## config.mk

```make
export PLATFORM = ihp-sg13g2
export DESIGN_NAME = dl_ram_arbiter
export DESIGN_NICKNAME = d
export VERILOG_FILES = /design/src/rtl/dl_ram_arbiter_pkg.sv /design/src/rtl/dl_wr_fifo.sv /design/src/rtl/dl_ram_arbiter.sv
export SDC_FILE = /design/constraint.sdc
export NUM_CORES = 1
export LEC_CHECK = 0
export CAP_MARGIN = 20
export CORE_MARGIN = 17
export CORE_UTILIZATION = 62
export CTS_CLUSTER_DIAMETER = 50
export CTS_CLUSTER_SIZE = 6
export DETAILED_ROUTE_END_ITERATION = 10
export DONT_BUFFER_PORTS = 1
export GPL_TIMING_DRIVEN = 1
export MAX_ROUTING_LAYER = Metal4
export PLACE_DENSITY = 0.88
export SETUP_SLACK_MARGIN = 0.1
export SLEW_MARGIN = 20
export SYNTH_ARGS = -nofsm -noshare
export SYNTH_HDL_FRONTEND = slang
export SYNTH_SLANG_ARGS = --single-unit
```

## constraint.sdc

```tcl
create_clock -name clk -period 2 [get_ports clk]
set_clock_uncertainty 0.2 [all_clocks]
set_input_delay 0.4 -clock clk [delete_from_list [all_inputs] [get_ports clk]]
set_output_delay 0.4 -clock clk [all_outputs]
set_load 0.01 [all_outputs]
```

## src/rtl/dl_ram_arbiter_pkg.sv

```systemverilog
// Shared types and defaults for the download/CPU RAM arbiter.
// Optional feature macro: DL_CHECKSUM_EN (adds the dl_sum output on the top).
package dl_ram_arbiter_pkg;

  localparam int DEFAULT_AW        = 25;
  localparam int DEFAULT_FIFO_LOG2 = 2;
  localparam int DEFAULT_RAM_LAT   = 2;

  // Who currently owns the RAM port.
  typedef enum logic [1:0] {
    ST_IDLE    = 2'd0,
    ST_CPU_ACC = 2'd1,
    ST_DL_ACC  = 2'd2
  } arb_state_e;

  // One queued download byte at the default address width.
  typedef struct packed {
    logic [DEFAULT_AW-1:0] addr;
    logic [7:0]            data;
  } dl_entry_t;

  // Width of a counter that must reach lat-1 (never narrower than one bit).
  function automatic int ctr_width(input int lat);
    return (lat > 1) ? $clog2(lat) : 1;
  endfunction

endpackage

```

## src/rtl/dl_wr_fifo.sv

```systemverilog
// Small synchronous FIFO holding download bytes while the RAM is busy.
// Pushes into a full FIFO and pops from an empty one are ignored.
module dl_wr_fifo #(
  parameter int DW   = 33,
  parameter int LOG2 = 2
) (
  input  logic            clk,
  input  logic            reset,
  input  logic            push,
  input  logic            pop,
  input  logic [DW-1:0]   din,
  output logic [DW-1:0]   dout,
  output logic            full,
  output logic            empty,
  output logic [LOG2:0]   count
);

  localparam int DEPTH = 1 << LOG2;

  logic [DW-1:0]   mem_q [DEPTH];
  logic [LOG2-1:0] rd_ptr_q, rd_ptr_d;
  logic [LOG2-1:0] wr_ptr_q, wr_ptr_d;
  logic [LOG2:0]   count_q, count_d;
  logic            do_push, do_pop;

  // The count can only reach DEPTH, so its top bit alone flags full.
  assign full    = count_q[LOG2];
  assign empty   = (count_q == '0);
  assign count   = count_q;
  assign dout    = mem_q[rd_ptr_q];
  assign do_push = push && !full;
  assign do_pop  = pop && !empty;

  // Pointer and occupancy bookkeeping.
  always_comb begin
    rd_ptr_d = rd_ptr_q;
    wr_ptr_d = wr_ptr_q;
    count_d  = count_q;
    if (do_push) begin
      wr_ptr_d = wr_ptr_q + 1'b1;
    end
    if (do_pop) begin
      rd_ptr_d = rd_ptr_q + 1'b1;
    end
    count_d = count_q + {{LOG2{1'b0}}, do_push} - {{LOG2{1'b0}}, do_pop};
  end

  // Control state flops; reset flushes the FIFO.
  always_ff @(posedge clk or posedge reset) begin
    if (reset) begin
      rd_ptr_q <= '0;
      wr_ptr_q <= '0;
      count_q  <= '0;
    end else begin
      rd_ptr_q <= rd_ptr_d;
      wr_ptr_q <= wr_ptr_d;
      count_q  <= count_d;
    end
  end

  // Storage needs no reset: slots are only read after being written.
  always_ff @(posedge clk) begin
    if (do_push) begin
      mem_q[wr_ptr_q] <= din;
    end
  end

endmodule

```

## src/rtl/dl_ram_arbiter.sv

```systemverilog
// Arbitrates the single external RAM port between the CPU requester and the
// SPI download write stream, with a small FIFO absorbing download bytes.
// Optional feature macro: DL_CHECKSUM_EN adds dl_sum, a 16-bit running sum of
// every download byte written to RAM since downloading last rose.
module dl_ram_arbiter
  import dl_ram_arbiter_pkg::*;
#(
  parameter int AW        = DEFAULT_AW,
  parameter int FIFO_LOG2 = DEFAULT_FIFO_LOG2,
  parameter int RAM_LAT   = DEFAULT_RAM_LAT
) (
  input  logic          clk,
  input  logic          reset,
  input  logic          clkref,
  input  logic          downloading,
  input  logic          dl_wr,
  input  logic [AW-1:0] dl_addr,
  input  logic [7:0]    dl_data,
  input  logic          cpu_req,
  input  logic          cpu_we,
  input  logic [AW-1:0] cpu_addr,
  input  logic [7:0]    cpu_din,
  output logic [7:0]    cpu_dout,
  output logic          cpu_ack,
  output logic [AW-1:0] ram_addr,
  output logic [7:0]    ram_din,
  input  logic [7:0]    ram_dout,
  output logic          ram_we,
  output logic          ram_oe,
  output logic          dl_done,
  output logic          dl_overflow
`ifdef DL_CHECKSUM_EN
  ,
  output logic [15:0]   dl_sum
`endif
);

  localparam int DEPTH = 1 << FIFO_LOG2;
  localparam int EW    = AW + 8;
  localparam int CW    = ctr_width(RAM_LAT);
  localparam logic [CW-1:0]      LAST_CNT     = CW'(RAM_LAT - 1);
  localparam logic [FIFO_LOG2:0] DL_FIRST_LVL = (FIFO_LOG2 + 1)'(DEPTH - 1);

  // ---------------------------------------------------------------- FIFO
  logic                 fifo_pop;
  logic                 fifo_full;
  logic                 fifo_empty;
  logic [FIFO_LOG2:0]   fifo_count;
  logic [EW-1:0]        fifo_head;
  logic [AW-1:0]        head_addr;
  logic [7:0]           head_data;

  assign {head_addr, head_data} = fifo_head;

  dl_wr_fifo #(
    .DW   (EW),
    .LOG2 (FIFO_LOG2)
  ) u_fifo (
    .clk   (clk),
    .reset (reset),
    .push  (dl_wr),
    .pop   (fifo_pop),
    .din   ({dl_addr, dl_data}),
    .dout  (fifo_head),
    .full  (fifo_full),
    .empty (fifo_empty),
    .count (fifo_count)
  );

  // ----------------------------------------------------------------- FSM
  arb_state_e    state_q, state_d;
  logic [CW-1:0] cnt_q, cnt_d;
  logic [AW-1:0] ram_addr_q, ram_addr_d;
  logic [7:0]    ram_din_q, ram_din_d;
  logic          ram_we_q, ram_we_d;
  logic          ram_oe_q, ram_oe_d;
  logic          cpu_ack_q, cpu_ack_d;
  logic [7:0]    cpu_dout_q, cpu_dout_d;
  logic          start_dl, start_cpu;

  // Arbitration and access sequencing; RAM signals are registered so an
  // accepted request drives the RAM on the following cycle.
  always_comb begin
    state_d    = state_q;
    cnt_d      = cnt_q;
    ram_addr_d = ram_addr_q;
    ram_din_d  = ram_din_q;
    ram_we_d   = ram_we_q;
    ram_oe_d   = ram_oe_q;
    cpu_ack_d  = 1'b0;
    cpu_dout_d = cpu_dout_q;
    fifo_pop   = 1'b0;
    start_dl   = 1'b0;
    start_cpu  = 1'b0;

    case (state_q)
      ST_IDLE: begin
        if (clkref) begin
          // A nearly full FIFO beats the CPU so download bytes are not lost.
          // The ack cycle still sees cpu_req high, so it must not re-accept.
          if (fifo_count >= DL_FIRST_LVL) begin
            start_dl = 1'b1;
          end else if (cpu_req && !cpu_ack_q) begin
            start_cpu = 1'b1;
          end else if (!fifo_empty) begin
            start_dl = 1'b1;
          end
        end
        if (start_dl) begin
          state_d    = ST_DL_ACC;
          cnt_d      = '0;
          fifo_pop   = 1'b1;
          ram_addr_d = head_addr;
          ram_din_d  = head_data;
          ram_we_d   = 1'b1;
          ram_oe_d   = 1'b0;
        end else if (start_cpu) begin
          state_d    = ST_CPU_ACC;
          cnt_d      = '0;
          ram_addr_d = cpu_addr;
          ram_din_d  = cpu_din;
          ram_we_d   = cpu_we;
          ram_oe_d   = !cpu_we;
        end
      end
      ST_CPU_ACC, ST_DL_ACC: begin
        if (cnt_q == LAST_CNT) begin
          state_d    = ST_IDLE;
          cnt_d      = '0;
          ram_addr_d = '0;
          ram_din_d  = '0;
          ram_we_d   = 1'b0;
          ram_oe_d   = 1'b0;
          if (state_q == ST_CPU_ACC) begin
            cpu_ack_d = 1'b1;
            if (!ram_we_q) begin
              cpu_dout_d = ram_dout;
            end
          end
        end else begin
          cnt_d = cnt_q + 1'b1;
        end
      end
      default: begin
        state_d = ST_IDLE;
      end
    endcase
  end

  // FSM state and its registered outputs.
  always_ff @(posedge clk or posedge reset) begin
    if (reset) begin
      state_q    <= ST_IDLE;
      cnt_q      <= '0;
      ram_addr_q <= '0;
      ram_din_q  <= '0;
      ram_we_q   <= 1'b0;
      ram_oe_q   <= 1'b0;
      cpu_ack_q  <= 1'b0;
      cpu_dout_q <= '0;
    end else begin
      state_q    <= state_d;
      cnt_q      <= cnt_d;
      ram_addr_q <= ram_addr_d;
      ram_din_q  <= ram_din_d;
      ram_we_q   <= ram_we_d;
      ram_oe_q   <= ram_oe_d;
      cpu_ack_q  <= cpu_ack_d;
      cpu_dout_q <= cpu_dout_d;
    end
  end

  // ------------------------------------------------------ download status
  logic dl_prev_q, dl_prev_d;
  logic done_pend_q, done_pend_d;
  logic dl_done_q, dl_done_d;
  logic dl_ovf_q, dl_ovf_d;
  logic dl_rise, dl_fall;

  assign dl_rise = downloading && !dl_prev_q;
  assign dl_fall = !downloading && dl_prev_q;

  // Completion waits for the FIFO to drain and the last byte to be written;
  // overflow stays set until the next download starts.
  always_comb begin
    dl_prev_d   = downloading;
    dl_done_d   = done_pend_q && fifo_empty && (state_q != ST_DL_ACC);
    done_pend_d = !dl_rise && ((done_pend_q && !dl_done_d) || dl_fall);
    dl_ovf_d    = (dl_ovf_q && !dl_rise) || (dl_wr && fifo_full);
  end

  // Download status flops.
  always_ff @(posedge clk or posedge reset) begin
    if (reset) begin
      dl_prev_q   <= 1'b0;
      done_pend_q <= 1'b0;
      dl_done_q   <= 1'b0;
      dl_ovf_q    <= 1'b0;
    end else begin
      dl_prev_q   <= dl_prev_d;
      done_pend_q <= done_pend_d;
      dl_done_q   <= dl_done_d;
      dl_ovf_q    <= dl_ovf_d;
    end
  end

`ifdef DL_CHECKSUM_EN
  logic [15:0] dl_sum_q, dl_sum_d;

  // Bytes are summed as they are popped into a RAM write, so the total is
  // final before dl_done can pulse.
  always_comb begin
    dl_sum_d = dl_sum_q;
    if (dl_rise) begin
      dl_sum_d = '0;
    end else if (fifo_pop) begin
      dl_sum_d = dl_sum_q + 16'(head_data);
    end
  end

  // Checksum register.
  always_ff @(posedge clk or posedge reset) begin
    if (reset) begin
      dl_sum_q <= '0;
    end else begin
      dl_sum_q <= dl_sum_d;
    end
  end

  assign dl_sum = dl_sum_q;
`endif

  assign ram_addr    = ram_addr_q;
  assign ram_din     = ram_din_q;
  assign ram_we      = ram_we_q;
  assign ram_oe      = ram_oe_q;
  assign cpu_ack     = cpu_ack_q;
  assign cpu_dout    = cpu_dout_q;
  assign dl_done     = dl_done_q;
  assign dl_overflow = dl_ovf_q;

endmodule
```

==> results.tsv, run 1 <==
stage	metric	value	unit
finish	Ant. Diodes	0	
sta	max-slew violation count	0	
die	FP Rows	42	
hold_path	Hold/Removal Path Class	in2reg	
finish	P&R area growth vs syn	17.3	%
global_route	pin count of the biggest net entering global routing	17	
yosys	Ys Warns	1	
global_route	grt ovf	0	
sta	Final Hold Slack	0.0259	ns
run_status	status	finished, violations left	
worst_setup_path	Critical Path End Type	register	
yosys	sequential share of the synthesized area	57.1	%
worst_setup_path	critical path's top delay family	buffers and inverters	
power	Gate power share	22.4	%
die	num ports	127	
die	Die Ht	196	um
clocking	maximum root-to-sink buffer count	3	
clocking	Inserted Clock Buffers	49	
finish	post-layout util	74.5	%
route	antenna-violating nets left	0	
place	routability cong.	0.704	
route	WL Metal3	13500	um
route	vias per cell	6.51	
power	Power Dens Cells	797	mW/mm2
worst_setup_path	Worst Path Buf+Inv	3	
clocking	latest clock arrival within the worst-skew pair	0.37	ns
worst_setup_path	CP startpoint kind	register	
route	Metal2 wire length	16200	um
worst_setup_path	WP data arrival	1.74	ns
sta	Highest Clock Rate	0.592	GHz
clocking	CTS tree	done	
sta	setup violators final	0	
worst_setup_path	highest cell delay on the worst timing path	0.28	ns
finish	Layout fillers	907	
worst_setup_path	CP max FO	8	
die	die area	0.0385	mm2
power	switching share of power	21.9	%
die	initial core utilization	63.5	%
sta	max-fanout violation count	1	
place	DPL Wire Length	22000	um
place	Placement Setup Slack	0.249	ns
global_route	GRT Util Overall	14.9	%
place	Placed Cells	767	
sta	Slew HR	80.2	%
sta	Worst Max-Slew Pin Slew	0.496	ns
die	# Taps	0	
power	Reg power frac	54.4	%
place	Port Buffers	0	
yosys	Netlist cell types	33	
power	IR Drop Worst-Case VDD	0.0135	V
die	Die Width	196	um
worst_setup_path	cell depth of the worst flop-to-flop path	7	
worst_setup_path	Worst EP required	2.05	ns
power	P_leak	583	nW
finish	share of cells above drive strength 1	9.73	%
sta	final worst path period need	1.69	ns
yosys	synthesized area per cell	26.3	um2
power	power share of the clock group	23.2	%
route	wire per inst	35.0	um
route	drt total wl	30600	um
global_route	vias in the first global route	6128	
power	Switch Pwr	3.34	mW
hold_path	hold depth	3	
worst_setup_path	CP max-delay cell	a22oi_1	
die	Core Footprint	0.0257	mm2
route	initial drt markers	377	
job	# Max-Cap Violations	0	
global_route	first-pass GRT wire length	47200	um
finish	nets@finish	955	
sta	fin crit share	84.4	%
sta	final hold violation count	0	
finish	area of the multi-input gates	0.00580	mm2
clocking	Worst-path clk slew	0.03	ns
yosys	flops & latches, synth	190	
finish	Non-Filler Instances	874	
worst_setup_path	worst-path cell chain	buf_1 -> nor3_2 -> nand2_1 -> a22oi_1 -> buf_4 -> buf_2 -> a21o_1	
yosys	Syn Inst Count	620	
route	Initial DRT Pass Iterations	4	
global_route	initial antenna violation count	0	
route	Vias	5694	
clocking	clock sinks	190	
yosys	synthesized cell area	0.0163	mm2
sta	setup TNS	0	ns
power	Internal Power	11.9	mW
route	DR WL Metal4	859	um
run_status	violated checks	max-fanout violations	
finish	register area	0.00931	mm2
clocking	CTS root buffer	buf_8	
route	DRC violation count after routing	0	
clocking	H-tree levels	5	
worst_setup_path	critical path class	reg2reg	
sta	final setup margin	0.312	ns
sta	RSZ-0062 raised after global routing	no	
worst_setup_path	Crit path depth	7	
## synth_stat cells, drive strengths merged
cell,count,share of area [%]
dfrbpq,190,57
mux2,142,16
buf,54,7.0
a21oi,39,2.2
o21ai,36,2.0
a21o,35,2.7
mux4,33,7.7
nand3,33,1.8
nand2,8,0.36
inv,7,0.31
nor3,7,0.52
nor2,5,0.22
nor2b,5,0.34
xnor2,5,0.44
and2,4,0.22
nand2b,3,0.20
xor2,3,0.27
a22oi,2,0.13
and3,2,0.16
or2,2,0.13
nand3b,1,0.078
nor4,1,0.067
or3,1,0.078
or4,1,0.089
tiehi,1,0.044
## worst paths after layout
check	from	endpoint	slack, ns
max in group asynchronous	reset	ram_addr[11]	1.03
hold / removal	cpu_addr[11]	ram_addr[11]	0.03
min in group asynchronous	reset	ram_din[2]	0.09
hold reg to reg	dl_prev_q	done_pend_q	0.09
setup / recovery	u_fifo.count[2]	ram_din[7]	0.31
setup reg to reg	u_fifo.count[2]	ram_din[7]	0.31
## routing by layer
| metal | up-vias | track usage [%] | part of all wire [%] |
|---|---|---|---|
| Metal1 | 2825 | - | - |
| Metal3 | 128 | 16.7 | 44 |
| Metal4 | 0 | 0.149 | 2.8 |
| Metal5 | - | - | 0 |
| Metal2 | 2741 | 27.3 | 53 |
## repair_timing
item / 4_1_cts / 5_1_grt
endpoints found under the setup margin: 0 / 0
setup buffers: 0 / 0
endpoints found under the hold margin: 157 / 0
hold buffers: 56 / 0
resized for setup: 0 / 0
## registers in the layout, indices dropped and copies added, names as in the netlist
signal,flops
state_q,2
done_pend_q,1
dl_overflow,1
ram_addr,25
dl_done,1
u_fifo.wr_ptr_q,2
u_fifo.mem_q,132
cpu_ack,1
cnt_q,1
ram_din,8
cpu_dout,8
u_fifo.count,3
ram_oe,1
ram_we,1
u_fifo.rd_ptr_q,2
dl_prev_q,1
## placed cells by master, fill, tap and decap left out, drive strengths merged
cell type,n
nand2,8
a22oi,2
mux2,142
and3,2
a21o,35
nor4,1
xnor2,5
nand2b,3
or4,1
or2,2
nand3,33
and2,4
dfrbpq,190
inv,9
mux4,33
nor2b,5
buf,119
xor2,3
o21ai,36
tiehi,132
nor2,5
nor3,7
dlygate4sd3,56
a21oi,39
nand3b,1
or3,1
## power groups by stage
| stage | clock (mW) | combinational [mW] | sequential [mW] |
|---|---|---|---|
| after global placement | 0 | 3.11 | 8.22 |
| after global routing | 3.73 | 3.68 | 8.43 |
| after floorplan | 0 | 2.97 | 7.97 |
| after CTS | 3.54 | 3.39 | 8.29 |
| final | 3.53 | 3.42 | 8.30 |
| after detailed placement | 0 | 3.25 | 8.31 |
## cells by family (layout without fill, tap and decap cells)
family                 count (synthesis)  count (layout)  synth area share (%)
flip-flops                           190             190                  57.1
multiplexers                         175             175                  23.5
AO/OA/AOI/OAI                        112             112                  7.06
AND/OR/NAND/NOR                       73              73                  4.30
buffers and inverters                 61             184                  7.32
XOR/XNOR                               8               8                 0.712
other                                  1             132                0.0445
## worst register-to-register path: stages, from the launching register on
cell      delay, ns
dfrbpq_1       0.24
buf_1          0.12
nor3_2         0.13
nand2_1        0.11
a22oi_1        0.28
buf_4          0.21
buf_2          0.14
a21o_1         0.14
## layout make-up
cell class	count	area share, %
Clock inverter	2	0.0569
Tie cell	132	5.01
Timing Repair Buffer	126	7.86
Inverter	7	0.265
Sequential cell	190	48.6
Multi-Input combinational cell	368	30.3
Clock buffer	49	7.86
## per-stage QoR
stage	power (mW)	area, um2
after floorplan	10.9	17300
after global placement	11.3	16700
after detailed placement	11.6	16700
after CTS	15.2	19100
after global routing	15.8	19100
final	15.3	19100
Power figures use the tool's default switching activity.
==> run 2, diff against run 1 <==
--- a/config.mk
+++ b/config.mk
@@ -5,16 +5,17 @@
 export SDC_FILE = /design/constraint.sdc
 export NUM_CORES = 1
 export LEC_CHECK = 0
+export ABC_AREA = 1
 export CAP_MARGIN = 20
 export CORE_MARGIN = 17
-export CORE_UTILIZATION = 62
+export CORE_UTILIZATION = 56
 export CTS_CLUSTER_DIAMETER = 50
 export CTS_CLUSTER_SIZE = 6
 export DETAILED_ROUTE_END_ITERATION = 10
 export DONT_BUFFER_PORTS = 1
 export GPL_TIMING_DRIVEN = 1
 export MAX_ROUTING_LAYER = Metal4
-export PLACE_DENSITY = 0.88
+export PLACE_DENSITY = 0.84
 export SETUP_SLACK_MARGIN = 0.1
 export SLEW_MARGIN = 20
 export SYNTH_ARGS = -nofsm -noshare
==> constraint.sdc (replaced) <==
create_clock -name clk -period 1.5 [get_ports clk]
set_clock_uncertainty 0.2 [all_clocks]
set_input_delay 0.3 -clock clk [delete_from_list [all_inputs] [get_ports clk]]
set_output_delay 0.3 -clock clk [all_outputs]
set_load 0.01 [all_outputs]
==> run 2 against run 1 <==
Net effect: the run still ends with max-fanout violations unresolved; final cell count grew 64%; area after synthesis grew 2.2%; flip-flop and latch count unchanged; sequential power is 31% higher; hold slack better by 0.041 ns; clock power rose by 34%; non-clock buffer count grew 109; first-iteration DRC count up 20%; total power is 48% higher; global-route usage increased by 0.48 points; critical path depth grew 3.
==> results.tsv, run 2 <==
stage	metric	value	unit
run_status	status	finished, violations left	
run_status	violated checks	max-fanout violations	
job	# Max-Cap Violations	0	
clocking	CTS root buffer	buf_8	
die	Die Width	207	um
clocking	clock sinks	190	
finish	nets@finish	1515	
worst_setup_path	Worst R2R Start	cpu_ack	
yosys	synthesized cell area	0.0167	mm2
sta	final hold violation count	0	
die	die area	0.0427	mm2
global_route	initial antenna violation count	0	
finish	commonest non-fill, non-tap cell in the layout	nand2_1	
power	Power Dens Cells	1050	mW/mm2
finish	commonest non-fill, non-tap cells in the layout	nand2_1 (367), dfrbpq_1 (185), o21ai_1 (148)	
worst_setup_path	CP max-delay cell	dfrbpq_2	
sta	RSZ-0062 raised after global routing	yes	
yosys	top-count cell post-synth	nand2_1	
hold_path	Hold/Removal Path Class	in2reg	
finish	P&R area growth vs syn	29.9	%
route	WL Metal3	15300	um
route	vias per cell	5.78	
global_route	first-pass GRT wire length	55500	um
worst_setup_path	WP data arrival	1.47	ns
sta	Highest Clock Rate	0.708	GHz
route	DR WL Metal4	2290	um
yosys	flops & latches, synth	190	
sta	Final Hold Slack	0.0668	ns
sta	final setup margin	0.0867	ns
hold_path	hold_sp	clkref	
die	# Taps	0	
place	Port Buffers	0	
yosys	Ys Warns	1	
worst_setup_path	critical path class	reg2reg	
sta	setup violators final	0	
clocking	CTS tree	done	
sta	max-slew violation count	0	
power	IR Drop Worst-Case VDD	0.0204	V
worst_setup_path	CP max FO	8	
clocking	maximum root-to-sink buffer count	3	
route	Initial DRT Pass Iterations	5	
die	Die Ht	207	um
place	Placement Setup Slack	-0.107	ns
finish	Ant. Diodes	0	
worst_setup_path	CP startpoint	cpu_ack	
yosys	Syn Inst Count	1089	
place	Placed Cells	1285	
yosys	cell type with the largest total area after synthesis	dfrbpq_1	
sta	fin crit share	94.2	%
yosys	Commonest cells post-synth	nand2_1 (402), dfrbpq_1 (190), o21ai_1 (148)	
sta	final worst path period need	1.41	ns
yosys	ys flop type	dfrbpq_1	
route	DRC violation count after routing	0	
clocking	Inserted Clock Buffers	49	
route	Top Metal Used	Metal4	
die	FP Rows	45	
route	Metal2 wire length	18900	um
clocking	H-tree levels	5	
finish	Non-Filler Instances	1434	
place	routability cong.	0.581	
route	Vias	8284	
global_route	pin count of the biggest net entering global routing	17	
sta	max-fanout violation count	1	
yosys	top-area cell type share of the netlist area	55.8	%
worst_setup_path	CP startpoint kind	register	
global_route	vias in the first global route	8391	
yosys	sequential share of the synthesized area	55.8	%
place	DPL Wire Length	24800	um
die	Core Footprint	0.0292	mm2
yosys	Netlist cell types	24	
die	num ports	127	
route	wire per inst	25.4	um
sta	Slew HR	90.6	%
finish	max reg flops	132	
worst_setup_path	highest cell delay on the worst timing path	0.21	ns
route	drt total wl	36400	um
clocking	latest clock arrival within the worst-skew pair	0.37	ns
yosys	Area contributors post-synth	dfrbpq_1 (56%), nand2_1 (17%), o21ai_1 (8.1%), nand3_1 (3.9%), nor2_1 (3.4%)	
route	antenna-violating nets left	0	
worst_setup_path	Critical Path End Type	register	
route	initial drt markers	454	
sta	Worst Max-Slew Pin Slew	0.236	ns
finish	post-layout util	74.1	%
power	P_leak	660	nW
yosys	synthesized area per cell	15.3	um2
worst_setup_path	Reg2Reg Setup Slack	0.09	ns
clocking	Worst-path clk slew	0.03	ns
finish	share of cells above drive strength 1	14.6	%
finish	Layout fillers	1177	
die	initial core utilization	57.1	%
global_route	GRT Util Overall	15.4	%
finish	largest reg by FF count	u_fifo.mem_q	
worst_setup_path	worst-path cell chain	nor2_2 -> buf_2 -> nand4_1 -> nand3_1 -> nand3_1 -> buf_2 -> buf_8 -> buf_8 -> nand2_1 -> nand2_1	
global_route	grt ovf	0	
worst_setup_path	Worst EP required	1.55	ns
-- run 2: cell types whose count changed in the layout (fill, tap and decap cells not counted), sizes merged, moves of 5 or more --
| cell | before | now |
|---|---|---|
| a21o | 35 | 1 |
| nand2 | 8 | 415 |
| buf | 119 | 205 |
| o21ai | 36 | 148 |
| dlygate4sd3 | 56 | 79 |
| mux4 | 33 | 0 |
| a21oi | 39 | 34 |
| inv | 9 | 57 |
| nor3 | 7 | 2 |
| nand3 | 33 | 72 |
| mux2 | 142 | 8 |
| nor2 | 5 | 83 |
-- run 2: metal layers --
layer / vias up / global-route usage (%)
Metal1: 4192 / -
Metal2: 3783 / 28.2
Metal3: 309 / 16.8
Metal4: 0 / 0.677
Metal5: - / -
-- run 2: cell families (layout without fill, tap and decap cells) --
logic type,after synthesis,count (layout),synth area share (%)
AO/OA/AOI/OAI,183,183,9.98
XOR/XNOR,4,4,0.348
buffers and inverters,127,341,6.61
flip-flops,190,190,55.8
multiplexers,8,8,0.870
other,1,132,0.0435
AND/OR/NAND/NOR,576,576,26.3
-- run 2: final timing paths --
path                                 endpoint  cells past startpoint
min                                    ram_we                      5
max reg2reg                      ram_addr[23]                     10
min in group asynchronous              ram_we                      2
max                              ram_addr[23]                     10
max in group asynchronous         ram_addr[4]                      4
min reg2reg                u_fifo.mem_q[2][9]                      2
-- run 2: critical path, delay by kind of cell (launching register included) --
kind                   cells  cell delay (ns)
and+or+nand+nor            6             0.47
DFF                        1             0.21
buffers and inverters      4             0.41
-- run 2: where the power goes --
group	internal, mW	total [mW]	switching (mW)
registers	9.93	10.9	0.999
logic	3.09	6.97	3.89
clock network	3.17	4.73	1.56
total	16.2	22.6	6.45
-- run 2: what timing repair did --
item / in CTS / in global routing
resized for setup: 20 / 97
pin swaps: 5 / 25
setup buffers: 5 / 14
hold buffers: 79 / 0
endpoints found under the hold margin: 182 / 0
endpoints found under the setup margin: 73 / 113
-- run 2: through the flow --
stage / total power [mW] / TNS (ns) / cell area (um2)
CTS: 21.6 / 0 / 21100
global route: 23.8 / 0 / 21700
floorplan: 14.8 / 0 / 17600
global placement: 16.3 / 0 / 18200
finish: 22.6 / 0 / 21700
detailed placement: 16.6 / -1.39 / 18200
-- run 2: final cells by class --
cell class	count	area (um2)	area share, %
Multi-Input combinational cell	771	6410	29.6
Sequential cell	190	9320	43.0
Inverter	55	325	1.50
Clock buffer	49	1500	6.95
Timing Repair Buffer	235	3130	14.4
Tie cell	132	958	4.42
Clock inverter	2	10.9	0.0503
==> run 3, diff against run 2 <==
--- a/config.mk
+++ b/config.mk
@@ -16,6 +16,7 @@
 export GPL_TIMING_DRIVEN = 1
 export MAX_ROUTING_LAYER = Metal4
 export PLACE_DENSITY = 0.84
+export RECOVER_POWER = 50
 export SETUP_SLACK_MARGIN = 0.1
 export SLEW_MARGIN = 20
 export SYNTH_ARGS = -nofsm -noshare
==> constraint.sdc (replaced) <==
create_clock -name clk -period 1.2 [get_ports clk]
set_clock_uncertainty 0.2 [all_clocks]
set_input_delay 0.24 -clock clk [delete_from_list [all_inputs] [get_ports clk]]
set_output_delay 0.24 -clock clk [all_outputs]
set_load 0.01 [all_outputs]
==> run 3 against run 2 <==
Net effect: the flow finishes with violations (max-fanout violations, negative setup slack); final cell count is 4.7% higher; core utilization rose by 11 points; die area is the same; total power is 52% higher; cell area increased by 15%; critical path depth grew 1; critical path type unchanged; largest cell class unchanged; largest power group unchanged.
==> results.tsv, run 3 (same netlist as run 2, synthesis figures left out) <==
stage	metric	value	unit
global_route	GRT Util Overall	20.6	%
place	Port Buffers	0	
power	Switch Pwr	11.7	mW
finish	Ant. Diodes	0	
clocking	CTS root buffer	buf_8	
global_route	pin count of the biggest net entering global routing	17	
die	die area	0.0427	mm2
finish	nets@finish	1583	
clocking	maximum root-to-sink buffer count	3	
place	DPL Wire Length	25100	um
sta	RSZ-0062 raised after global routing	yes	
place	Placement Setup Slack	-0.273	ns
worst_setup_path	CP max FO	8	
sta	setup violators final	201	
worst_setup_path	CP startpoint	cpu_ack	
place	Placed Cells	1315	
worst_setup_path	Worst EP required	1.26	ns
route	drt total wl	63700	um
power	Power Dens Cells	1380	mW/mm2
power	Gate power share	40.8	%
power	power share of the clock group	18.2	%
finish	share of cells above drive strength 1	25.3	%
route	initial drt markers	1498	
run_status	violated checks	max-fanout violations, negative setup slack	
global_route	grt ovf	0	
power	Reg power frac	41.0	%
finish	max reg flops	132	
finish	area of the multi-input gates	0.00683	mm2
power	switching share of power	34.2	%
finish	commonest non-fill, non-tap cell in the layout	nand2_1	
hold_path	Hold/Removal Path Class	reg2reg	
clocking	Worst-path clk slew	0.04	ns
run_status	status	finished, violations left	
finish	P&R area growth vs syn	49.8	%
clocking	clock sinks	190	
worst_setup_path	CP startpoint kind	register	
global_route	first-pass GRT wire length	72100	um
route	wire per inst	42.4	um
sta	Worst Max-Slew Pin Slew	0.295	ns
die	initial core utilization	57.1	%
worst_setup_path	Reg2Reg Setup Slack	-0.58	ns
worst_setup_path	critical path class	reg2reg	
power	P_leak	604	nW
finish	Layout fillers	617	
clocking	H-tree levels	5	
sta	final setup margin	-0.582	ns
route	DRC violation count after routing	0	
sta	max-fanout violation count	1	
finish	register area	0.00932	mm2
clocking	Inserted Clock Buffers	49	
die	Die Ht	207	um
route	Initial DRT Pass Iterations	5	
route	antenna-violating nets left	0	
power	IR Drop Worst-Case VDD	0.0334	V
die	Die Width	207	um
die	num ports	127	
sta	final worst path period need	1.78	ns
finish	commonest non-fill, non-tap cells in the layout	nand2_1 (273), dfrbpq_1 (182), o21ai_1 (148)	
sta	Slew HR	88.3	%
place	Placed Area	0.0191	mm2
clocking	CTS tree	done	
sta	Highest Clock Rate	0.561	GHz
sta	max-slew violation count	0	
worst_setup_path	Worst R2R Start	cpu_ack	
job	# Max-Cap Violations	0	
finish	Non-Filler Instances	1502	
die	Core Footprint	0.0292	mm2
sta	fin crit share	149	%
worst_setup_path	Critical Path End Type	register	
route	Vias	11059	
die	# Taps	0	
worst_setup_path	cell depth of the worst flop-to-flop path	11	
die	FP Rows	45	
clocking	latest clock arrival within the worst-skew pair	0.38	ns
worst_setup_path	reg2reg end	ram_addr[22]	
route	vias per cell	7.36	
global_route	vias in the first global route	9515	
worst_setup_path	WP data arrival	1.84	ns
worst_setup_path	Worst setup endpoint	ram_addr[22]	
global_route	initial antenna violation count	0	
finish	largest reg by FF count	u_fifo.mem_q	
place	routability cong.	0.585	
power	total power	34.4	mW
finish	final instance area	0.0250	mm2
power	Internal Power	22.6	mW
sta	final hold violation count	0	
-- run 3: cell count changes in the layout (fill, tap and decap cells not counted), sizes merged --
cell,previous run,this run
buf,205,270
dlygate4sd3,79,82
-- run 3: worst max-delay path, stage by stage (launching register included) --
cell,delay (ns)
dfrbpq_2,0.19
nor2_2,0.11
nand3_1,0.16
nand2_2,0.07
buf_2,0.10
buf_8,0.08
buf_8,0.08
buf_2,0.12
a21oi_1,0.09
nor2_1,0.23
nand2_2,0.17
nand2_1,0.05
-- run 3: power groups by stage --
stage / Combinational, mW / Sequential, mW / Clock [mW]
2_1_floorplan: 5.99 / 13.2 / 0
4_1_cts: 10.0 / 13.6 / 5.89
3_5_place_dp: 8.34 / 13.6 / 0
5_1_grt: 14.5 / 14.2 / 6.41
3_3_place_gp: 8.03 / 13.5 / 0
6_report: 14.0 / 14.1 / 6.25
-- run 3: how the worst min path moves through the flow --
stage / from / cells after the start / endpoint / slack (ns)
after floorplan: u_fifo.mem_q[3][15] / 2 / u_fifo.mem_q[3][15] / 0.07
after global placement: downloading / 0 / dl_prev_q / 0.07
after CTS: dl_addr[17] / 2 / u_fifo.mem_q[3][25] / -0.15
after detailed placement: downloading / 0 / dl_prev_q / 0.07
final: u_fifo.mem_q[1][10] / 2 / u_fifo.mem_q[1][10] / 0.09
after global routing: downloading / 1 / dl_prev_q / 0.10
-- run 3: stage by stage --
stage / util [%] / hold slack, ns / setup TNS, ns
6_report: 85.5 / 0.0943 / -43.64
5_1_grt: 85.5 / 0.100 / -50.60
2_1_floorplan: - / 0.0665 / -2.31
3_3_place_gp: 65.3 / 0.0731 / -10.89
3_5_place_dp: 65.4 / 0.0732 / -17.39
4_1_cts: 80.3 / -0.145 / -10.06
-- run 3: cell type report --
type / instances / area share, %
flip-flops and latches: 190 / 37.3
repair buffers: 303 / 24.0
multi-input cells: 771 / 27.3
inverters: 55 / 1.39
tie cells: 132 / 3.83
clock buffers: 49 / 6.02
clock inverters: 2 / 0.0436
-- run 3: repair_timing --
item                                   in CTS  in global routing
endpoints found under the hold margin     187                  4
setup endpoints to repair                 185                193
pin swaps                                  19                 29
hold buffers                               81                  1
setup buffers                              22                 32
gates resized for setup                   170                162
-- run 3: per-layer routing --
metal | vias up | part of all wire (%) | GRT usage [%] | wire length [um]
Metal3 | 1388 | 39 | 19.9 | 24700
Metal1 | 4335 | - | - | -
Metal5 | - | 0 | - | 0
Metal2 | 5336 | 43 | 40.0 | 27400
Metal4 | 0 | 18 | 2.01 | 11600
